The PDK used here is ASAP7 with modified .lib files: the timing, capacitance and power values were changed, while the .lef, .gds and wire RC files are unchanged. All results below are for the modified .lib, and differ from what the original PDK gives.

**config.mk**
```make
export PLATFORM = asap7
export DESIGN_NAME = cram_port_arb
export DESIGN_NICKNAME = d
export VERILOG_FILES = /design/src/rtl/cram_port_arb_pkg.sv /design/src/rtl/cram_port_arb.sv
export SDC_FILE = /design/constraint.sdc
export NUM_CORES = 1
export LEC_CHECK = 0
export BUFFER_PORTS_ARGS = -buffer_cell BUFx4_ASAP7_75t_R
export CAP_MARGIN = 30
export CORE_ASPECT_RATIO = 1.25
export CORE_MARGIN = 0.5
export CORE_UTILIZATION = 40
export CORNER = WC
export CTS_CLUSTER_DIAMETER = 8
export DETAILED_ROUTE_END_ITERATION = 16
export GPL_ROUTABILITY_DRIVEN = 1
export PLACE_DENSITY = 0.83
export REMOVE_ABC_BUFFERS = 1
export SLEW_MARGIN = 20
export SYNTH_ARGS = -nofsm -noshare
export SYNTH_HDL_FRONTEND = slang
export SYNTH_SLANG_ARGS = --single-unit
export WC_NLDM_LIB_FILES = /design/modified/asap7sc7p5t_AO_RVT_SS_nldm_211120.lib /design/modified/asap7sc7p5t_INVBUF_RVT_SS_nldm_220122.lib /design/modified/asap7sc7p5t_OA_RVT_SS_nldm_211120.lib /design/modified/asap7sc7p5t_SIMPLE_RVT_SS_nldm_211120.lib /design/modified/asap7sc7p5t_SEQ_RVT_SS_nldm_220123.lib
```
**constraint.sdc**
```tcl
# times in ps, capacitances in fF
create_clock -name clock -period 319 [get_ports clock]
set_input_delay 15.95 -clock clock [delete_from_list [all_inputs] [get_ports clock]]
set_output_delay 15.95 -clock clock [all_outputs]
set_load 1 [all_outputs]
```
**src/rtl/cram_port_arb_pkg.sv**
```systemverilog
// Shared types for the CRAM port arbiter.
//   fsm_cram_arb  : arbiter state (idle, store owns port, load owns port)
//   cram_owner_e  : one-bit encoding of the last port owner, used for tie-breaking
package cram_port_arb_pkg;

  typedef enum logic [1:0] {
    aRB_IDLE = 2'd0,
    aRB_ST   = 2'd1,
    aRB_LD   = 2'd2
  } fsm_cram_arb;

  typedef enum logic {
    oWNER_ST = 1'b0,
    oWNER_LD = 1'b1
  } cram_owner_e;

endpackage

```
**src/rtl/cram_port_arb.sv**
```systemverilog
// Sequence-level arbiter for the single CRAM port, shared by the store-sequence and
// load-sequence controllers. A side acquires the port with Acq, keeps it for any
// number of per-word Req cycles, and releases it with Trm. The other side is stalled
// with Nack meanwhile.
//
// Ports:
//   clock, reset            : clock, synchronous active-high reset
//   I_St_* / I_Ld_*         : Acq (sequence start), Req (word access), Trm (sequence end),
//                             Addr (word address), I_St_Data (store write data)
//   O_St_Grant / O_Ld_Grant : port owned by store / load (decoded from state register)
//   O_St_Nack / O_Ld_Nack   : stall to the requester
//   O_Mem_*                 : muxed CRAM port (WE, RE, Addr, Data)
//   O_Words                 : words issued in the current grant, saturating
module cram_port_arb
  import cram_port_arb_pkg::*;
#(
  parameter int unsigned WIDTH_ADDR   = 10,
  parameter int unsigned WIDTH_DATA   = 32,
  parameter int unsigned WIDTH_LENGTH = 8
) (
  input  logic                    clock,
  input  logic                    reset,
  input  logic                    I_St_Acq,
  input  logic                    I_St_Req,
  input  logic                    I_St_Trm,
  input  logic [WIDTH_ADDR-1:0]   I_St_Addr,
  input  logic [WIDTH_DATA-1:0]   I_St_Data,
  input  logic                    I_Ld_Acq,
  input  logic                    I_Ld_Req,
  input  logic                    I_Ld_Trm,
  input  logic [WIDTH_ADDR-1:0]   I_Ld_Addr,
  output logic                    O_St_Grant,
  output logic                    O_Ld_Grant,
  output logic                    O_St_Nack,
  output logic                    O_Ld_Nack,
  output logic                    O_Mem_WE,
  output logic                    O_Mem_RE,
  output logic [WIDTH_ADDR-1:0]   O_Mem_Addr,
  output logic [WIDTH_DATA-1:0]   O_Mem_Data,
  output logic [WIDTH_LENGTH-1:0] O_Words
);

  fsm_cram_arb             state_q, state_d;
  cram_owner_e             last_q, last_d;
  logic                    st_pend_q, st_pend_d;
  logic                    ld_pend_q, ld_pend_d;
  logic [WIDTH_LENGTH-1:0] words_q, words_d;

  logic st_go, ld_go, owner_req, new_grant;

  // A side wants the port if it asks this cycle or was held off earlier.
  assign st_go = I_St_Acq | st_pend_q;
  assign ld_go = I_Ld_Acq | ld_pend_q;

  always_comb begin
    state_d = state_q;
    unique case (state_q)
      aRB_IDLE: begin
        // Trm is meaningless here; Acq alone decides.
        if (st_go && ld_go) state_d = (last_q == oWNER_LD) ? aRB_ST : aRB_LD;
        else if (st_go)     state_d = aRB_ST;
        else if (ld_go)     state_d = aRB_LD;
      end
      aRB_ST: if (I_St_Trm) state_d = ld_go ? aRB_LD : aRB_IDLE;
      aRB_LD: if (I_Ld_Trm) state_d = st_go ? aRB_ST : aRB_IDLE;
      default: state_d = aRB_IDLE;
    endcase
  end

  assign new_grant = (state_d != state_q) && (state_d != aRB_IDLE);
  assign owner_req = ((state_q == aRB_ST) && I_St_Req) || ((state_q == aRB_LD) && I_Ld_Req);

  always_comb begin
    // Pending is cleared on the edge the side gets the port; owner Acq never sets it.
    st_pend_d = (state_d == aRB_ST) ? 1'b0
                                    : (st_pend_q | (I_St_Acq & (state_q != aRB_ST)));
    ld_pend_d = (state_d == aRB_LD) ? 1'b0
                                    : (ld_pend_q | (I_Ld_Acq & (state_q != aRB_LD)));

    last_d = last_q;
    if (new_grant) last_d = (state_d == aRB_ST) ? oWNER_ST : oWNER_LD;

    words_d = words_q;
    if (new_grant)                      words_d = '0;
    else if (owner_req && words_q != '1) words_d = words_q + WIDTH_LENGTH'(1);
  end

  always_ff @(posedge clock) begin
    if (reset) begin
      state_q   <= aRB_IDLE;
      last_q    <= oWNER_LD;
      st_pend_q <= 1'b0;
      ld_pend_q <= 1'b0;
      words_q   <= '0;
    end else begin
      state_q   <= state_d;
      last_q    <= last_d;
      st_pend_q <= st_pend_d;
      ld_pend_q <= ld_pend_d;
      words_q   <= words_d;
    end
  end

  assign O_St_Grant = (state_q == aRB_ST);
  assign O_Ld_Grant = (state_q == aRB_LD);
  assign O_St_Nack  = (I_St_Req | st_pend_q | I_St_Acq) & ~O_St_Grant;
  assign O_Ld_Nack  = (I_Ld_Req | ld_pend_q | I_Ld_Acq) & ~O_Ld_Grant;
  assign O_Words    = words_q;

  // Word accesses go straight through to the array in the Req cycle.
  always_comb begin
    O_Mem_WE   = 1'b0;
    O_Mem_RE   = 1'b0;
    O_Mem_Addr = '0;
    O_Mem_Data = '0;
    unique case (state_q)
      aRB_ST: begin
        O_Mem_WE   = I_St_Req;
        O_Mem_Addr = I_St_Addr;
        O_Mem_Data = I_St_Data;
      end
      aRB_LD: begin
        O_Mem_RE   = I_Ld_Req;
        O_Mem_Addr = I_Ld_Addr;
      end
      default: ;
    endcase
  end

endmodule
```
**asap7_excerpts/config.mk**
```make
# Excerpt of asap7/config.mk
# A value set with ?= is a default, which the design's own settings replace.
export DONT_USE_CELLS          = *x1p*_ASAP7* *xp*_ASAP7*
export DONT_USE_CELLS          += SDF* ICG*
export PLACE_DENSITY ?= 0.60
export MIN_ROUTING_LAYER       ?= M2
export MIN_CLK_ROUTING_LAYER   ?= M4
export MAX_ROUTING_LAYER       ?= M7
```
**asap7_excerpts/tech.lef**
```lef
# Excerpt of asap7/lef/asap7_tech_1x_201209.lef
LAYER M1
  TYPE ROUTING ;
  DIRECTION VERTICAL ;
  PITCH 0.036 ;
  WIDTH 0.018 ;
END M1
LAYER M2
  TYPE ROUTING ;
  DIRECTION HORIZONTAL ;
  WIDTH 0.018 ;
  PITCH 0.045 0.036 ;
END M2
LAYER M3
  TYPE ROUTING ;
  DIRECTION VERTICAL ;
  PITCH 0.036 ;
  WIDTH 0.018 ;
END M3
LAYER M4
  TYPE ROUTING ;
  DIRECTION HORIZONTAL ;
  PITCH 0.048 ;
  WIDTH 0.024 ;
END M4
LAYER M5
  TYPE ROUTING ;
  DIRECTION VERTICAL ;
  PITCH 0.048 ;
  WIDTH 0.024 ;
END M5
LAYER M6
  TYPE ROUTING ;
  DIRECTION HORIZONTAL ;
  PITCH 0.064 ;
  WIDTH 0.032 ;
END M6
LAYER M7
  TYPE ROUTING ;
  DIRECTION VERTICAL ;
  PITCH 0.064 ;
  WIDTH 0.032 ;
  TYPE ROUTING ;
  DIRECTION VERTICAL ;
END M7
# Excerpt of asap7/lef/asap7sc7p5t_28_R_1x_220121a.lef
SITE asap7sc7p5t
  CLASS CORE ;
  SIZE 0.054 BY 0.270 ;
END asap7sc7p5t
```
**asap7_excerpts/setRC.tcl**
```tcl
# Excerpt of asap7/setRC.tcl
# kohm/um and fF/um, for estimates until the routed wires are extracted.
set_layer_rc -layer M2 -resistance 4.62311E-02 -capacitance 1.84542E-01
set_layer_rc -layer M3 -resistance 3.63251E-02 -capacitance 1.53955E-01
set_layer_rc -layer M4 -resistance 2.03083E-02 -capacitance 1.89434E-01
set_layer_rc -layer M5 -resistance 1.93005E-02 -capacitance 1.71593E-01
set_layer_rc -layer M6 -resistance 1.18619E-02 -capacitance 1.76146E-01
set_layer_rc -layer M7 -resistance 1.25311E-02 -capacitance 1.47030E-01
set_wire_rc -signal -resistance 3.23151E-02 -capacitance 1.73323E-01
set_wire_rc -clock -resistance 5.13971E-02 -capacitance 1.44549E-01
```
**asap7_excerpts/modified/cells.lib**
```liberty
/* Modified .lib (not the original ASAP7 values) */
/* An excerpt, not the whole library; the values are the modified ones that the flow read. It holds,
   for a selection of cell families, the type with the most instances after synthesis (run 1). Some
   cells of the worst setup path after synthesis (run 1) are included. Delay tables are given for
   some arcs of that path, cut to the rows and columns near its slews and loads. Of an arc's
   conditions, only those that set its delay on the path are kept. The other tables are samples, cut
   to their first index points. All files have the units and conditions of the first. Other cells,
   attributes and tables are omitted. */
/* /design/modified/asap7sc7p5t_AO_RVT_SS_nldm_211120.lib (modified) */
library (asap7sc7p5t_AO_RVT_SS_nldm_211120) {
  delay_model : table_lookup;
  capacitive_load_unit (1,ff);
  leakage_power_unit : "1pW";
  time_unit : "1ps";
  voltage_unit : "1V";
  input_threshold_pct_fall : 50;
  input_threshold_pct_rise : 50;
  nom_voltage : 0.63;
  output_threshold_pct_fall : 50;
  output_threshold_pct_rise : 50;
  slew_lower_threshold_pct_fall : 10;
  slew_lower_threshold_pct_rise : 10;
  slew_upper_threshold_pct_fall : 90;
  slew_upper_threshold_pct_rise : 90;
  lu_table_template (delay_template_7x7_x1) {
    variable_1 : input_net_transition;
    variable_2 : total_output_net_capacitance;
  }
  cell (AO22x1_ASAP7_75t_R) {
    area : 0.13122;
    leakage_power () {
      value : 1057.08;
    }
    pin (Y) {
      direction : output;
      function : "(A1 * A2) + (B1 * B2)";
      max_capacitance : 46.08;
      timing () {
        related_pin : "A1";
        timing_sense : positive_unate;
        timing_type : combinational;
        cell_rise (delay_template_7x7_x1) {
          index_1 ("5, 10, 20");
          index_2 ("0.72, 1.44, 2.88");
          values ( \
            "27.2929, 32.3763, 41.3361", \
            "28.5075, 33.5905, 42.5477", \
            "30.8239, 35.9014, 44.8642" \
          );
        }
      }
    }
    pin (A1) {
      direction : input;
      capacitance : 0.277932;
      rise_capacitance : 0.277932;
      fall_capacitance : 0.276814;
    }
    pin (A2) {
      direction : input;
      capacitance : 0.304543;
      rise_capacitance : 0.302643;
      fall_capacitance : 0.304543;
    }
    pin (B1) {
      direction : input;
      capacitance : 0.295848;
      rise_capacitance : 0.295848;
      fall_capacitance : 0.292021;
    }
    pin (B2) {
      direction : input;
      capacitance : 0.316305;
      rise_capacitance : 0.316305;
      fall_capacitance : 0.316158;
    }
  }
}
/* /design/modified/asap7sc7p5t_INVBUF_RVT_SS_nldm_220122.lib (modified) */
library (asap7sc7p5t_INVBUF_RVT_SS_nldm_211120) {
  lu_table_template (delay_template_7x7_x1) {
    variable_1 : input_net_transition;
    variable_2 : total_output_net_capacitance;
  }
  power_lut_template (power_template_7x7_x1) {
    variable_1 : input_transition_time;
    variable_2 : total_output_net_capacitance;
  }
  cell (BUFx2_ASAP7_75t_R) {
    area : 0.0729;
    leakage_power () {
      value : 1263.55;
    }
    pin (Y) {
      direction : output;
      function : "A";
      max_capacitance : 92.16;
      timing () {
        related_pin : "A";
        timing_sense : positive_unate;
        timing_type : combinational;
        cell_rise (delay_template_7x7_x1) {
          index_1 ("5, 10, 20");
          index_2 ("1.44, 2.88");
          values ( \
            "17.329, 21.0904", \
            "18.676, 22.4542", \
            "21.2269, 24.971" \
          );
        }
      }
      internal_power () {
        related_pin : "A";
        rise_power (power_template_7x7_x1) {
          index_1 ("5, 10, 20");
          index_2 ("1.44, 2.88");
          values ( \
            "0.10407, 0.10881", \
            "0.102631, 0.107212", \
            "0.0994658, 0.103348" \
          );
        }
      }
    }
    pin (A) {
      direction : input;
      capacitance : 0.54702;
      rise_capacitance : 0.54702;
      fall_capacitance : 0.546885;
    }
  }
  cell (INVx1_ASAP7_75t_R) {
    area : 0.04374;
    leakage_power () {
      value : 381.865;
    }
    pin (Y) {
      direction : output;
      function : "!A";
      max_capacitance : 46.08;
      timing () {
        related_pin : "A";
        timing_sense : negative_unate;
        timing_type : combinational;
        cell_rise (delay_template_7x7_x1) {
          index_1 ("5, 10, 20");
          index_2 ("0.72, 1.44");
          values ( \
            "7.2533, 10.675", \
            "8.54502, 11.9903", \
            "11.1033, 14.621" \
          );
        }
      }
    }
    pin (A) {
      direction : input;
      capacitance : 0.457225;
      rise_capacitance : 0.457225;
      fall_capacitance : 0.456708;
    }
  }
}
/* /design/modified/asap7sc7p5t_OA_RVT_SS_nldm_211120.lib (modified) */
library (asap7sc7p5t_OA_RVT_SS_nldm_211120) {
  lu_table_template (delay_template_7x7_x1) {
    variable_1 : input_net_transition;
    variable_2 : total_output_net_capacitance;
  }
  cell (OA211x2_ASAP7_75t_R) {
    area : 0.11664;
    leakage_power () {
      value : 1414.17;
    }
    pin (Y) {
      direction : output;
      function : "(A1 * B * C) + (A2 * B * C)";
      max_capacitance : 92.16;
      timing () {
        related_pin : "C";
        timing_sense : positive_unate;
        timing_type : combinational;
        when : "(A1 * A2 * B)";
        cell_fall (delay_template_7x7_x1) {
          index_1 ("10, 20, 40");
          index_2 ("1.44, 2.88");
          values ( \
            "33.5646, 37.2708", \
            "35.5509, 39.2633", \
            "39.9304, 43.6219" \
          );
        }
      }
    }
    pin (A1) {
      direction : input;
      capacitance : 0.425367;
      rise_capacitance : 0.423051;
      fall_capacitance : 0.425367;
    }
    pin (A2) {
      direction : input;
      capacitance : 0.452519;
      rise_capacitance : 0.452519;
      fall_capacitance : 0.452096;
    }
    pin (B) {
      direction : input;
      capacitance : 0.343045;
      rise_capacitance : 0.343045;
      fall_capacitance : 0.338339;
    }
    pin (C) {
      direction : input;
      capacitance : 0.352647;
      rise_capacitance : 0.352647;
      fall_capacitance : 0.346173;
    }
  }
}
/* /design/modified/asap7sc7p5t_SIMPLE_RVT_SS_nldm_211120.lib (modified) */
library (asap7sc7p5t_SIMPLE_RVT_SS_nldm_211120) {
  lu_table_template (delay_template_7x7_x1) {
    variable_1 : input_net_transition;
    variable_2 : total_output_net_capacitance;
  }
  power_lut_template (power_template_7x7_x1) {
    variable_1 : input_transition_time;
    variable_2 : total_output_net_capacitance;
  }
  cell (AND2x4_ASAP7_75t_R) {
    area : 0.1458;
    pin (Y) {
      direction : output;
      function : "(A * B)";
      max_capacitance : 184.32;
      timing () {
        related_pin : "B";
        timing_sense : positive_unate;
        timing_type : combinational;
        cell_rise (delay_template_7x7_x1) {
          index_1 ("10, 20, 40");
          index_2 ("2.88, 5.76");
          values ( \
            "25.2502, 30.2536", \
            "28.2199, 33.2071", \
            "33.703, 38.6806" \
          );
        }
      }
    }
    pin (A) {
      direction : input;
      capacitance : 1.00998;
      rise_capacitance : 1.00998;
      fall_capacitance : 0.989262;
    }
    pin (B) {
      direction : input;
      capacitance : 0.969765;
      rise_capacitance : 0.969194;
      fall_capacitance : 0.969765;
    }
  }
  cell (AND3x1_ASAP7_75t_R) {
    area : 0.08748;
    leakage_power () {
      value : 889.602;
    }
    pin (Y) {
      direction : output;
      function : "(A * B * C)";
      max_capacitance : 46.08;
      internal_power () {
        related_pin : "C";
        rise_power (power_template_7x7_x1) {
          index_1 ("5, 10");
          index_2 ("0.72, 1.44");
          values ( \
            "0.0928866, 0.0963384", \
            "0.0906699, 0.0940449" \
          );
        }
      }
    }
    pin (A) {
      direction : input;
      capacitance : 0.581588;
      rise_capacitance : 0.579869;
      fall_capacitance : 0.581588;
    }
    pin (B) {
      direction : input;
      capacitance : 0.541801;
      rise_capacitance : 0.541801;
      fall_capacitance : 0.532103;
    }
    pin (C) {
      direction : input;
      capacitance : 0.540964;
      rise_capacitance : 0.540964;
      fall_capacitance : 0.529392;
    }
  }
  cell (NAND2x1_ASAP7_75t_R) {
    area : 0.08748;
    leakage_power () {
      value : 846.517;
    }
    pin (Y) {
      direction : output;
      function : "(!A) + (!B)";
      max_capacitance : 46.08;
      timing () {
        related_pin : "A";
        timing_sense : negative_unate;
        timing_type : combinational;
        cell_rise (delay_template_7x7_x1) {
          index_1 ("5, 10");
          index_2 ("0.72, 1.44");
          values ( \
            "10.1145, 13.3216", \
            "11.2254, 14.4601" \
          );
        }
      }
    }
    pin (A) {
      direction : input;
      capacitance : 0.841658;
      rise_capacitance : 0.841658;
      fall_capacitance : 0.812102;
    }
    pin (B) {
      direction : input;
      capacitance : 0.841244;
      rise_capacitance : 0.84116;
      fall_capacitance : 0.841244;
    }
  }
  cell (NOR2x1_ASAP7_75t_R) {
    area : 0.08748;
    leakage_power () {
      value : 1149.65;
    }
    pin (Y) {
      direction : output;
      function : "(!A * !B)";
      max_capacitance : 46.08;
      timing () {
        related_pin : "A";
        timing_sense : negative_unate;
        timing_type : combinational;
        cell_rise (delay_template_7x7_x1) {
          index_1 ("5, 10, 20");
          index_2 ("0.72, 1.44, 2.88");
          values ( \
            "8.92461, 11.9007, 17.7878", \
            "9.96915, 12.9673, 18.8787", \
            "11.7774, 14.798, 20.7453" \
          );
        }
      }
    }
    pin (A) {
      direction : input;
      capacitance : 0.752164;
      rise_capacitance : 0.730474;
      fall_capacitance : 0.752164;
    }
    pin (B) {
      direction : input;
      capacitance : 0.764523;
      rise_capacitance : 0.764523;
      fall_capacitance : 0.763145;
    }
  }
  cell (OR3x1_ASAP7_75t_R) {
    area : 0.08748;
    leakage_power () {
      value : 1189.72;
    }
    pin (Y) {
      direction : output;
      function : "(A) + (B) + (C)";
      max_capacitance : 46.08;
    }
    pin (A) {
      direction : input;
      capacitance : 0.631556;
      rise_capacitance : 0.631556;
      fall_capacitance : 0.630705;
    }
    pin (B) {
      direction : input;
      capacitance : 0.587538;
      rise_capacitance : 0.579955;
      fall_capacitance : 0.587538;
    }
    pin (C) {
      direction : input;
      capacitance : 0.588138;
      rise_capacitance : 0.577863;
      fall_capacitance : 0.588138;
    }
  }
  cell (OR4x1_ASAP7_75t_R) {
    area : 0.10206;
    pin (Y) {
      direction : output;
      function : "(A) + (B) + (C) + (D)";
      max_capacitance : 46.08;
      timing () {
        related_pin : "D";
        timing_sense : positive_unate;
        timing_type : combinational;
        cell_fall (delay_template_7x7_x1) {
          index_1 ("40, 80, 160");
          index_2 ("0.72, 1.44");
          values ( \
            "40.8797, 44.9911", \
            "44.443, 48.6069", \
            "48.8953, 53.2704" \
          );
        }
      }
    }
    pin (A) {
      direction : input;
      capacitance : 0.637086;
      rise_capacitance : 0.637086;
      fall_capacitance : 0.633846;
    }
    pin (B) {
      direction : input;
      capacitance : 0.586362;
      rise_capacitance : 0.579003;
      fall_capacitance : 0.586362;
    }
    pin (C) {
      direction : input;
      capacitance : 0.581731;
      rise_capacitance : 0.572639;
      fall_capacitance : 0.581731;
    }
    pin (D) {
      direction : input;
      capacitance : 0.603688;
      rise_capacitance : 0.592585;
      fall_capacitance : 0.603688;
    }
  }
  cell (OR5x1_ASAP7_75t_R) {
    area : 0.11664;
    pin (Y) {
      direction : output;
      function : "(A) + (B) + (C) + (D) + (E)";
      max_capacitance : 46.08;
      timing () {
        related_pin : "E";
        timing_sense : positive_unate;
        timing_type : combinational;
        cell_fall (delay_template_7x7_x1) {
          index_1 ("10, 20, 40");
          index_2 ("0.72, 1.44, 2.88");
          values ( \
            "46.6713, 51.2823, 58.5617", \
            "47.9137, 52.5166, 59.7811", \
            "49.9179, 54.5183, 61.8021" \
          );
        }
      }
    }
    pin (A) {
      direction : input;
      capacitance : 0.555517;
      rise_capacitance : 0.555517;
      fall_capacitance : 0.553122;
    }
    pin (B) {
      direction : input;
      capacitance : 0.49995;
      rise_capacitance : 0.492778;
      fall_capacitance : 0.49995;
    }
    pin (C) {
      direction : input;
      capacitance : 0.498173;
      rise_capacitance : 0.488837;
      fall_capacitance : 0.498173;
    }
    pin (D) {
      direction : input;
      capacitance : 0.499645;
      rise_capacitance : 0.488649;
      fall_capacitance : 0.499645;
    }
    pin (E) {
      direction : input;
      capacitance : 0.54242;
      rise_capacitance : 0.530287;
      fall_capacitance : 0.54242;
    }
  }
  cell (XNOR2x1_ASAP7_75t_R) {
    area : 0.17496;
    leakage_power () {
      value : 1661.82;
    }
    pin (Y) {
      direction : output;
      function : "(A * B) + (!A * !B)";
      max_capacitance : 46.08;
      timing () {
        related_pin : "B";
        timing_sense : negative_unate;
        timing_type : combinational;
        when : "!A";
        cell_rise (delay_template_7x7_x1) {
          index_1 ("10, 20");
          index_2 ("0.72, 1.44");
          values ( \
            "13.4944, 17.4624", \
            "15.6355, 19.6037" \
          );
        }
      }
    }
    pin (A) {
      direction : input;
      capacitance : 1.212;
      rise_capacitance : 1.2016;
      fall_capacitance : 1.212;
    }
    pin (B) {
      direction : input;
      capacitance : 1.21967;
      rise_capacitance : 1.21466;
      fall_capacitance : 1.21967;
    }
  }
}
/* /design/modified/asap7sc7p5t_SEQ_RVT_SS_nldm_220123.lib (modified) */
library (asap7sc7p5t_SEQ_RVT_SS_nldm_220123) {
  lu_table_template (delay_template_7x7) {
    variable_1 : input_net_transition;
    variable_2 : total_output_net_capacitance;
  }
  power_lut_template (passive_power_template_7x1) {
    variable_1 : input_transition_time;
  }
  cell (DFFHQNx1_ASAP7_75t_R) {
    area : 0.2916;
    leakage_power () {
      value : 2613.04;
    }
    pin (QN) {
      direction : output;
      function : "IQN";
      max_capacitance : 46.08;
      timing () {
        related_pin : "CLK";
        timing_sense : non_unate;
        timing_type : rising_edge;
        cell_fall (delay_template_7x7) {
          index_1 ("5, 10");
          index_2 ("1.44, 2.88, 5.76, 11.52");
          values ( \
            "67.2088, 78.5866, 95.151, 122.294", \
            "68.7823, 80.1715, 96.7405, 123.879" \
          );
        }
      }
    }
    pin (CLK) {
      direction : input;
      capacitance : 0.46897;
      rise_capacitance : 0.468895;
      fall_capacitance : 0.46897;
      internal_power () {
        when : "(!D * !QN)";
        fall_power (passive_power_template_7x1) {
          index_1 ("5, 10, 20");
          values ( \
            "0.469354, 0.467167, 0.462906" \
          );
        }
      }
    }
    pin (D) {
      direction : input;
      capacitance : 0.550962;
      rise_capacitance : 0.550962;
      fall_capacitance : 0.54459;
    }
    ff (IQN,IQNN) {
      clocked_on : "CLK";
      next_state : "!D";
    }
  }
}
```
# results with the modified .lib
# Cells and area after synthesis (run 1), for the excerpt's cell types
[synth_cells_by_type]
columns = ["lib_cell", "n", "total_area_um2"]
rows = [
  ["AND3x1", 36, 3.149],
  ["BUFx2", 20, 1.458],
  ["INVx1", 14, 0.612],
  ["DFFHQNx1", 13, 3.791],
  ["AO22x1", 11, 1.443],
  ["OR3x1", 6, 0.525],
  ["OA211x2", 5, 0.583],
  ["NAND2x1", 4, 0.350],
  ["XNOR2x1", 3, 0.525],
  ["NOR2x1", 3, 0.262],
  ["AND2x4", 2, 0.292],
  ["OR5x1", 1, 0.117],
  ["OR4x1", 1, 0.102],
  ["types not in the excerpt (13)", 28, 3.076],
  ["all cells", 147, 16.286],
]

# Cell delays on the worst setup path before layout (run 1)
# OpenSTA, ideal clock, no wires.
[synth_path_start]
path_kind = "reg2reg"
launch_clk_at_ps = 0.0
[synth_path_arcs]
columns = ["lib_cell", "pins", "edge_in_out", "in_slew_ps", "load_cap_fF", "arc_delay_ps"]
rows = [
  ["DFFHQNx1", "CLK -> QN", "rise -> fall", 0.0, 3.04, 77.9],
  ["OR4x1", "D -> Y", "fall -> fall", 49.1, 1.00, 43.3],
  ["OR5x1", "E -> Y", "fall -> fall", 16.7, 1.84, 54.1],
  ["OA211x2", "C -> Y", "fall -> fall", 24.9, 2.06, 38.2],
  ["XNOR2x1", "B -> Y", "fall -> rise", 16.3, 0.97, 16.2],
  ["AND2x4", "B -> Y", "rise -> rise", 28.6, 0.55, 26.5],
]
[synth_capture]
arrival_time_ps = 256.3
t_required_ps = 295.3
setup_slack_ps = 39.0

# results with the modified .lib
==> results of run 1 <==
[per-layer routing]
layer | vias up | routed length, µm | global-route usage, %
M7 | - | 0 | 0
M6 | 0 | 0 | 0
M5 | 0 | 26 | 3.31
M4 | 43 | 91 | 10.5
M3 | 181 | 201 | 19.5
M2 | 860 | 143 | 19.0
M1 | 712 | - | -
[cell families after synthesis]
kind of cell    synth area share (%)
buf+inv                         15.4
flops                           23.3
compound gates                  22.6
simple gates                    35.5
xor+xnor                        3.22
[worst max-delay path by stage]
stage | endpoint | cells after the start | from | slack (ps)
2_1_floorplan | O_Words[2] | 4 | state_q[1] | -69
3_3_place_gp | O_Words[2] | 5 | O_Words[2] | 38
3_5_place_dp | O_Words[2] | 5 | O_Words[2] | 34
4_1_cts | O_Mem_Addr[3] | 5 | state_q[1] | 0.1
5_1_grt | O_Mem_Addr[3] | 5 | state_q[1] | -0.9
6_report | O_Mem_Addr[3] | 5 | state_q[1] | 9
[flip-flops by register name, indices dropped and copies added (netlist names)]
name / count
O_Words: 8
last_q: 1
ld_pend_q: 1
st_pend_q: 1
state_q: 2
[power by group]
group	internal [µW]	switching, µW	total (µW)
clock	7.05	13.6	20.7
sequential	44.0	1.66	45.6
combinational	51.7	37.2	89.2
total	103	52.5	156
[critical path, delay by kind of cell, from the launching register on]
| family | cells | cell delay [ps] |
|---|---|---|
| compound gates | 1 | 38 |
| buf+inv | 3 | 92 |
| flops | 1 | 86 |
| simple gates | 1 | 26 |
[through the flow]
stage               power, µW  hold WS [ps]  worst slack, ps  cell area, µm²  utilization, %
finish                    156         0.521             9.41            29.0            73.6
global route              161         0.304           -0.933            29.0            73.6
CTS                       155          1.38            0.143            28.8            73.1
detailed placement        134          33.5             34.4            28.3            71.7
global placement          134          34.2             37.6            28.3            71.7
floorplan                92.9          8.48            -68.7            14.6               -
[final cells by class]
type,instances,area [µm²],area share [%]
multi-input cells,94,9.99,34.4
clock buffers,3,0.219,0.754
repair buffers,126,12.6,43.5
flip-flops and latches,13,3.79,13.1
inverters,17,0.802,2.76
clock inverters,1,0.0729,0.251
well taps,52,1.52,5.23
[timing repair]
item,4_1_cts,5_1_grt
setup buffers,0,2
gates resized for setup,2,3
hold buffers,3,0
setup endpoints to repair,10,10
endpoints found under the hold margin,2,0
[placed cells by master (no fill, tap or decap)]
| cell type | instances |
|---|---|
| OA21x2 | 4 |
| OR5x1 | 1 |
| INVx3 | 1 |
| NAND3x1 | 2 |
| INVx2 | 4 |
| AO22x1 | 11 |
| AND3x2 | 1 |
| NOR2x1 | 3 |
| AND2x4 | 2 |
| OAI22x1 | 2 |
| BUFx2 | 12 |
| AND3x1 | 36 |
| AO21x1 | 2 |
| AOI221x1 | 1 |
| BUFx4f | 2 |
| OAI21x1 | 1 |
| AOI21x1 | 1 |
| BUFx4 | 115 |
| AND5x1 | 1 |
| XNOR2x1 | 3 |
| AND2x2 | 5 |
| AOI211x1 | 2 |
| OA211x2 | 5 |
| OR3x1 | 6 |
| NAND2x1 | 4 |
| OR4x1 | 1 |
| DFFHQNx1 | 13 |
| INVx1 | 13 |
==> results.json, run 1 <==
{
  "status": "complete, no violations",
  "hold_end": "state_q[0]",
  "crit_required_ps": 303,
  "drive_above_1_share_pct": 59.4,
  "min_period_ps": 310,
  "worst_setup_path_start_kind": "register",
  "critPathSlowestCell": "DFFHQNx1",
  "syn_avg_cell_area_um2": 0.111,
  "n_antenna_cell": 0,
  "clock_sinks": 13,
  "cts_htree_levels": 1,
  "r2r_setup_slack_ps": 33,
  "antenna_left": 0,
  "fin_cells": 306,
  "hpwlAfterDp_um": 398,
  "first_global_vias": 1822,
  "die_h_um": 8.13,
  "critPathMaxStageDelay_ps": 86,
  "worstPathArrival_ps": 294,
  "holdPathStages": 3,
  "hold_start": "I_St_Trm",
  "wl_per_cell_um": 1.51,
  "critPathCaptureType": "primary output",
  "powerDensity_nw_per_um2": 5360,
  "fin_skew_ps": 4.70,
  "crit_path_max_fanout": 34,
  "area_growth_pct": 78.2,
  "cts_max_path_buffers": 2,
  "grt_max_degree": 35,
  "yosys-top-cells-count": "AND3x1 (36), BUFx2 (20), INVx1 (14)",
  "yosysTopAreaCell": "DFFHQNx1",
  "max_freq_mhz": 3230,
  "vdd_ir_drop_max_v": 0.00385,
  "drtIter0Drc": 32,
  "syn_inst": 147,
  "clkTransAtPathRegs_ps": 31,
  "gp_congestion": 0.601,
  "maxCapViolCount": 0,
  "numCtsBuffers": 3,
  "reg2reg_to": "O_Words[2]",
  "vias": 1796,
  "root_buffer": "BUFx2",
  "reg2regPathDepth": 6,
  "r2r_start": "state_q[1]",
  "worst_slew_pin_slew_ps": 71.9,
  "dp_cells": 297,
  "die-area_um2": 54.6,
  "tns_ps": 0,
  "synthTopCellsByArea": "DFFHQNx1 (23%), AND3x1 (19%), BUFx2 (9.0%)",
  "port_buffers": 115,
  "hold_class": "in2reg",
  "yosys.cell_count.top_type": "AND3x1",
  "n_fill_cell": 214,
  "grt.overflow.total": 0,
  "synth-seq-cells": 13,
  "setup_viol": 0,
  "ys_types": 26,
  "initial_core_util_pct": 41.3,
  "async_reset_ff_share_pct": 0,
  "io_pins": 116,
  "p_leak_uw": 0.321,
  "syn_area_um2": 16.3,
  "grt.total_usage_pct": 10.6,
  "dr.pass1.iters": 3,
  "nNetsFinal": 315,
  "yosys_warnings": 1,
  "worst-setup-path-type": "reg2out",
  "post-synth-top-area-fraction_pct": 23.3,
  "finalHoldViolations": 0,
  "vias_per_cell": 5.87,
  "cts_tree": "done",
  "clock_latency_ps": 45,
  "maxSlewViolCount": 0,
  "core_area_um2": 39.4,
  "synth_ff_type": "DFFHQNx1",
  "synth-seq-area-share_pct": 23.3,
  "die_x_um": 6.71,
  "relSlewSlack_pct": 77.5,
  "drt_wl_total_um": 461,
  "timing.final.crit_share_pct": 97.1,
  "path_cells": "BUFx4f -> NAND2x1 -> INVx2 -> AO22x1 -> BUFx4",
  "grt_pass1_wl_um": 745,
  "drc": 0,
  "rows": 26
}
No activity file was read; power rests on OpenSTA's default activity.
==> run 2, diff against run 1 <==
--- a/config.mk
+++ b/config.mk
@@ -7,7 +7,7 @@
 export LEC_CHECK = 0
 export BUFFER_PORTS_ARGS = -buffer_cell BUFx4_ASAP7_75t_R
 export CAP_MARGIN = 30
-export CORE_ASPECT_RATIO = 1.25
+export CORE_ASPECT_RATIO = 1.2
 export CORE_MARGIN = 0.5
 export CORE_UTILIZATION = 40
 export CORNER = WC
# results with the modified .lib
==> results.json, run 2 (synthesis gave the netlist of run 1 again) <==
{
  "most-common-layout-cells": "BUFx4 (115), AND3x1 (36), INVx1 (15)",
  "drt_wl_total_um": 504,
  "io_pins": 116,
  "p_leak_uw": 0.318,
  "maxSlewViolCount": 0,
  "worst-setup-path-type": "reg2out",
  "area_growth_pct": 76.3,
  "clkTransAtPathRegs_ps": 27,
  "grt.total_usage_pct": 11.5,
  "rsz0062_at_grt": "false",
  "critPathMaxStageDelay_ps": 95,
  "rows": 25,
  "grt_pass1_wl_um": 790,
  "drtIter0Drc": 31,
  "min_period_ps": 308,
  "r2r_setup_slack_ps": 35,
  "max_freq_mhz": 3250,
  "initial_core_util_pct": 41.8,
  "antenna_left": 0,
  "first_global_vias": 1731,
  "status": "complete, no violations",
  "relSlewSlack_pct": 72.4,
  "path_depth": 4,
  "hold_class": "in2reg",
  "startpoint": "state_q[0]",
  "die_x_um": 6.82,
  "drive_above_1_share_pct": 58.3,
  "timing.final.crit_share_pct": 96.5,
  "final_common_cell": "BUFx4",
  "setup_viol": 0,
  "critPathCaptureType": "primary output",
  "worstPathArrival_ps": 292,
  "worst_slew_pin_slew_ps": 88.2,
  "die_h_um": 7.99,
  "final_design_area_no_fill_um2": 28.7,
  "clock_sinks": 13,
  "powerDensity_nw_per_um2": 5310,
  "finalHoldViolations": 0,
  "critical_path.top_delay_family": "buffers and inverters",
  "critPathSlowestCell": "DFFHQNx1",
  "crit_path_max_fanout": 32,
  "gp_congestion": 0.609,
  "fin_skew_ps": 3.18,
  "r2r_start": "O_Words[2]",
  "numCtsBuffers": 3,
  "nNetsFinal": 313,
  "critPathCapture": "O_Mem_Data[27]",
  "grt_max_degree": 33,
  "vias_per_cell": 5.94,
  "reg2regPathDepth": 5,
  "cts_htree_levels": 1,
  "vdd_ir_drop_max_v": 0.00388,
  "root_buffer": "BUFx2",
  "dr.pass1.iters": 3,
  "reg2reg_to": "O_Words[2]",
  "clock_latency_ps": 43,
  "cts_tree": "done",
  "wl_per_cell_um": 1.67,
  "grt.overflow.total": 0,
  "path_cells": "INVx2 -> BUFx3 -> AND3x1 -> BUFx4",
  "cts_max_path_buffers": 2,
  "core_area_um2": 39.0,
  "die-area_um2": 54.5,
  "largest_reg_flops": 8,
  "port_buffers": 115,
  "drc": 0,
  "tns_ps": 0,
  "vias": 1794,
  "crit_required_ps": 303,
  "path_buf_inv": 3,
  "worst_setup_path_start_kind": "register",
  "dpl_cell_area_um2": 28.1,
  "n_antenna_cell": 0,
  "n_fill_cell": 203,
  "hpwlAfterDp_um": 438,
  "maxCapViolCount": 0
}
run 2: cell count changes in the layout (fill, tap and decap cells not counted):
| cell | previous run | this run |
|---|---|---|
| BUFx2 | 12 | 10 |
| BUFx3 | 0 | 2 |
| BUFx4f | 2 | 0 |
| INVx1 | 13 | 15 |
| INVx2 | 4 | 3 |
| INVx3 | 1 | 0 |
run 2: worst reg2reg max path, delay by kind of cell, from the launching register on:
kind / cells / stage delay, ps
AND/OR/NAND/NOR: 3 / 128
flip-flops: 1 / 88
AO/OA/AOI/OAI: 1 / 40
XOR/XNOR: 1 / 17
run 2: layout make-up:
class	instances	area, µm²	area share (%)
Tap cell	50	1.46	5.08
Sequential cell	13	3.79	13.2
Multi-Input combinational cell	94	9.99	34.8
Clock inverter	1	0.0437	0.152
Timing Repair Buffer	124	12.4	43.3
Inverter	17	0.787	2.74
Clock buffer	3	0.219	0.762
run 2: routing by layer:
layer / track usage, % / wire length (µm)
M2: 24.4 / 166
M3: 19.4 / 211
M4: 10.1 / 105
M5: 3.54 / 21
M6: 0 / 0
M7: 0 / 0
run 2: worst min-delay path by stage:
stage          cells past startpoint         end  slack, ps  startpoint
6_report                           4  state_q[1]         17    I_Ld_Trm
5_1_grt                            4  state_q[1]         15    I_Ld_Trm
4_1_cts                            3  state_q[0]        0.5       reset
3_5_place_dp                       2  state_q[1]         35       reset
3_3_place_gp                       2  state_q[1]         35       reset
2_1_floorplan                      1  state_q[0]          8       reset
run 2: per-stage QoR:
step           power, µW  utilization, %  hold slack [ps]  setup WS [ps]  std cells
5_1_grt              158            73.6             15.1           1.89        302
6_report             153            73.6             16.9           11.1        302
3_5_place_dp         134            71.9             34.7           31.5        293
4_1_cts              153            73.2            0.505           2.59        300
2_1_floorplan       92.9               -             8.48          -68.7        124
3_3_place_gp         133            71.9             34.7           37.8        293
run 2: report_power, final:
group	internal, µW	switching (µW)	total, µW
registers	44.0	2.55	46.6
clock network	6.34	12.7	19.0
logic	50.6	36.0	86.9
run 2: timing repair:
item | 4_1_cts | 5_1_grt
setup buffers | 0 | 0
hold buffers | 3 | 2
endpoints found under the setup margin | 30 | 32
endpoints found under the hold margin | 2 | 1
gates resized for setup | 1 | 1
==> run 3, diff against run 2 <==
--- a/config.mk
+++ b/config.mk
@@ -5,6 +5,7 @@
 export SDC_FILE = /design/constraint.sdc
 export NUM_CORES = 1
 export LEC_CHECK = 0
+export ABC_CLOCK_PERIOD_IN_PS = 319
 export BUFFER_PORTS_ARGS = -buffer_cell BUFx4_ASAP7_75t_R
 export CAP_MARGIN = 30
 export CORE_ASPECT_RATIO = 1.2
@@ -14,6 +15,7 @@
 export CTS_CLUSTER_DIAMETER = 8
 export DETAILED_ROUTE_END_ITERATION = 16
 export GPL_ROUTABILITY_DRIVEN = 1
+export MAX_ROUTING_LAYER = M5
 export PLACE_DENSITY = 0.83
 export REMOVE_ABC_BUFFERS = 1
 export SLEW_MARGIN = 20
# results with the modified .lib
==> results.json, run 3 (synthesis gave the netlist of run 1 again) <==
{
  "grt_pass1_wl_um": 780,
  "largest_reg_flops": 8,
  "whs_ps": 0.891,
  "reg2regPathDepth": 5,
  "maxSlewViolCount": 0,
  "min_period_ps": 302,
  "drive_above_1_share_pct": 58.2,
  "dr.pass1.iters": 3,
  "cts_max_path_buffers": 2,
  "grt.total_usage_pct": 14.8,
  "grt.overflow.total": 0,
  "grt_max_degree": 33,
  "n_antenna_cell": 0,
  "nNetsFinal": 312,
  "worst_slew_pin_slew_ps": 86.1,
  "r2r_start": "O_Words[2]",
  "hold_class": "in2reg",
  "vias_per_cell": 5.76,
  "setup_viol": 0,
  "timing.final.crit_share_pct": 94.7,
  "r2r_setup_slack_ps": 35,
  "first_global_vias": 1758,
  "root_buffer": "BUFx2",
  "cts_htree_levels": 1,
  "most-common-layout-cells": "BUFx4 (115), AND3x1 (36), INVx1 (15)",
  "max_freq_mhz": 3310,
  "fin_skew_ps": 4.13,
  "drt_wl_total_um": 500,
  "drc": 0,
  "path_buf_inv": 3,
  "die_h_um": 7.99,
  "critical_path.top_delay_family": "buffers and inverters",
  "setup_slack_ps": 16.8,
  "maxCapViolCount": 0,
  "clock_sinks": 13,
  "antenna_left": 0,
  "critPathCaptureType": "primary output",
  "status": "complete, no violations",
  "powerDensity_nw_per_um2": 5310,
  "critPathSlowestCell": "DFFHQNx1",
  "clock_latency_ps": 43,
  "port_buffers": 115,
  "vdd_ir_drop_max_v": 0.00383,
  "worst-setup-path-type": "reg2out",
  "wl_per_cell_um": 1.66,
  "startpoint": "state_q[0]",
  "rsz0062_at_grt": "false",
  "worstPathArrival_ps": 286,
  "worst_setup_path_start_kind": "register",
  "numCtsBuffers": 3,
  "critPathMaxStageDelay_ps": 95,
  "hpwlAfterDp_um": 434,
  "rows": 25,
  "drtIter0Drc": 39,
  "p_leak_uw": 0.317,
  "crit_required_ps": 303,
  "die_x_um": 6.82,
  "reg2reg_to": "O_Words[2]",
  "cts_setup_buffers": 0,
  "final_common_cell": "BUFx4",
  "gp_congestion": 0.642,
  "path_depth": 4,
  "die-area_um2": 54.5,
  "vias": 1735,
  "relSlewSlack_pct": 73.1,
  "core_area_um2": 39.0,
  "pre_cts_ws_ps": 33.9,
  "finalHoldViolations": 0,
  "clkTransAtPathRegs_ps": 28,
  "initial_core_util_pct": 41.8,
  "cts_tree": "done",
  "path_cells": "INVx2 -> BUFx3 -> AND3x1 -> BUFx4",
  "crit_path_max_fanout": 32,
  "io_pins": 116,
  "area_growth_pct": 75.8,
  "critPathCapture": "O_Mem_Data[29]"
}
## run 3: metal layers
metal / vias to the layer above / GRT usage, % / routed length, µm
M7: - / - / 0
M6: 0 / - / 0
M2: 802 / 27.2 / 182
M1: 708 / - / -
M4: 34 / 7.92 / 94
M5: 0 / 3.84 / 22
M3: 191 / 18.5 / 201
## run 3: through the flow
step                      power, µW  setup TNS, ps  cells  util (%)  area, µm²
after floorplan                92.9           -538    124         -       14.6
after global placement          133              0    293      71.9       28.1
after detailed placement        133              0    293      71.9       28.1
after CTS                       152              0    300      73.2       28.5
after global routing            158              0    301      73.4       28.6
final                           152              0    301      73.4       28.6
## run 3: cell type report
| class | instances | area, µm² |
|---|---|---|
| well taps | 50 | 1.46 |
| repair buffers | 123 | 12.3 |
| flip-flops and latches | 13 | 3.79 |
| inverters | 17 | 0.787 |
| multi-input cells | 94 | 9.99 |
| clock buffers | 3 | 0.219 |
| fillers | 202 | 10.4 |
| clock inverters | 1 | 0.0437 |
## run 3: worst min-delay path by stage
stage                       endpoint      from  depth (start not counted)
after CTS                 state_q[0]     reset                          3
after global placement    state_q[1]     reset                          2
after global routing      state_q[0]  I_St_Trm                          3
after detailed placement  state_q[1]     reset                          2
final                     state_q[0]  I_St_Trm                          3
after floorplan           state_q[0]     reset                          1
## run 3: worst min-delay path, stage by stage
cell     delay (ps)
BUFx4            20
OR3x1            17
AOI21x1          11
## run 3: timing repair
action / 4_1_cts / 5_1_grt
setup endpoints to repair: 12 / 32
pin swaps: 0 / 0
endpoints found under the hold margin: 2 / 1
gates resized for setup: 1 / 1
hold buffers: 3 / 1
## run 3: power breakdown
group          internal (µW)  total, µW  switching (µW)
clock network           6.34       18.9            12.6
logic                   50.3       86.5            35.9
registers               44.0       46.5            2.49
total                    101        152            50.9
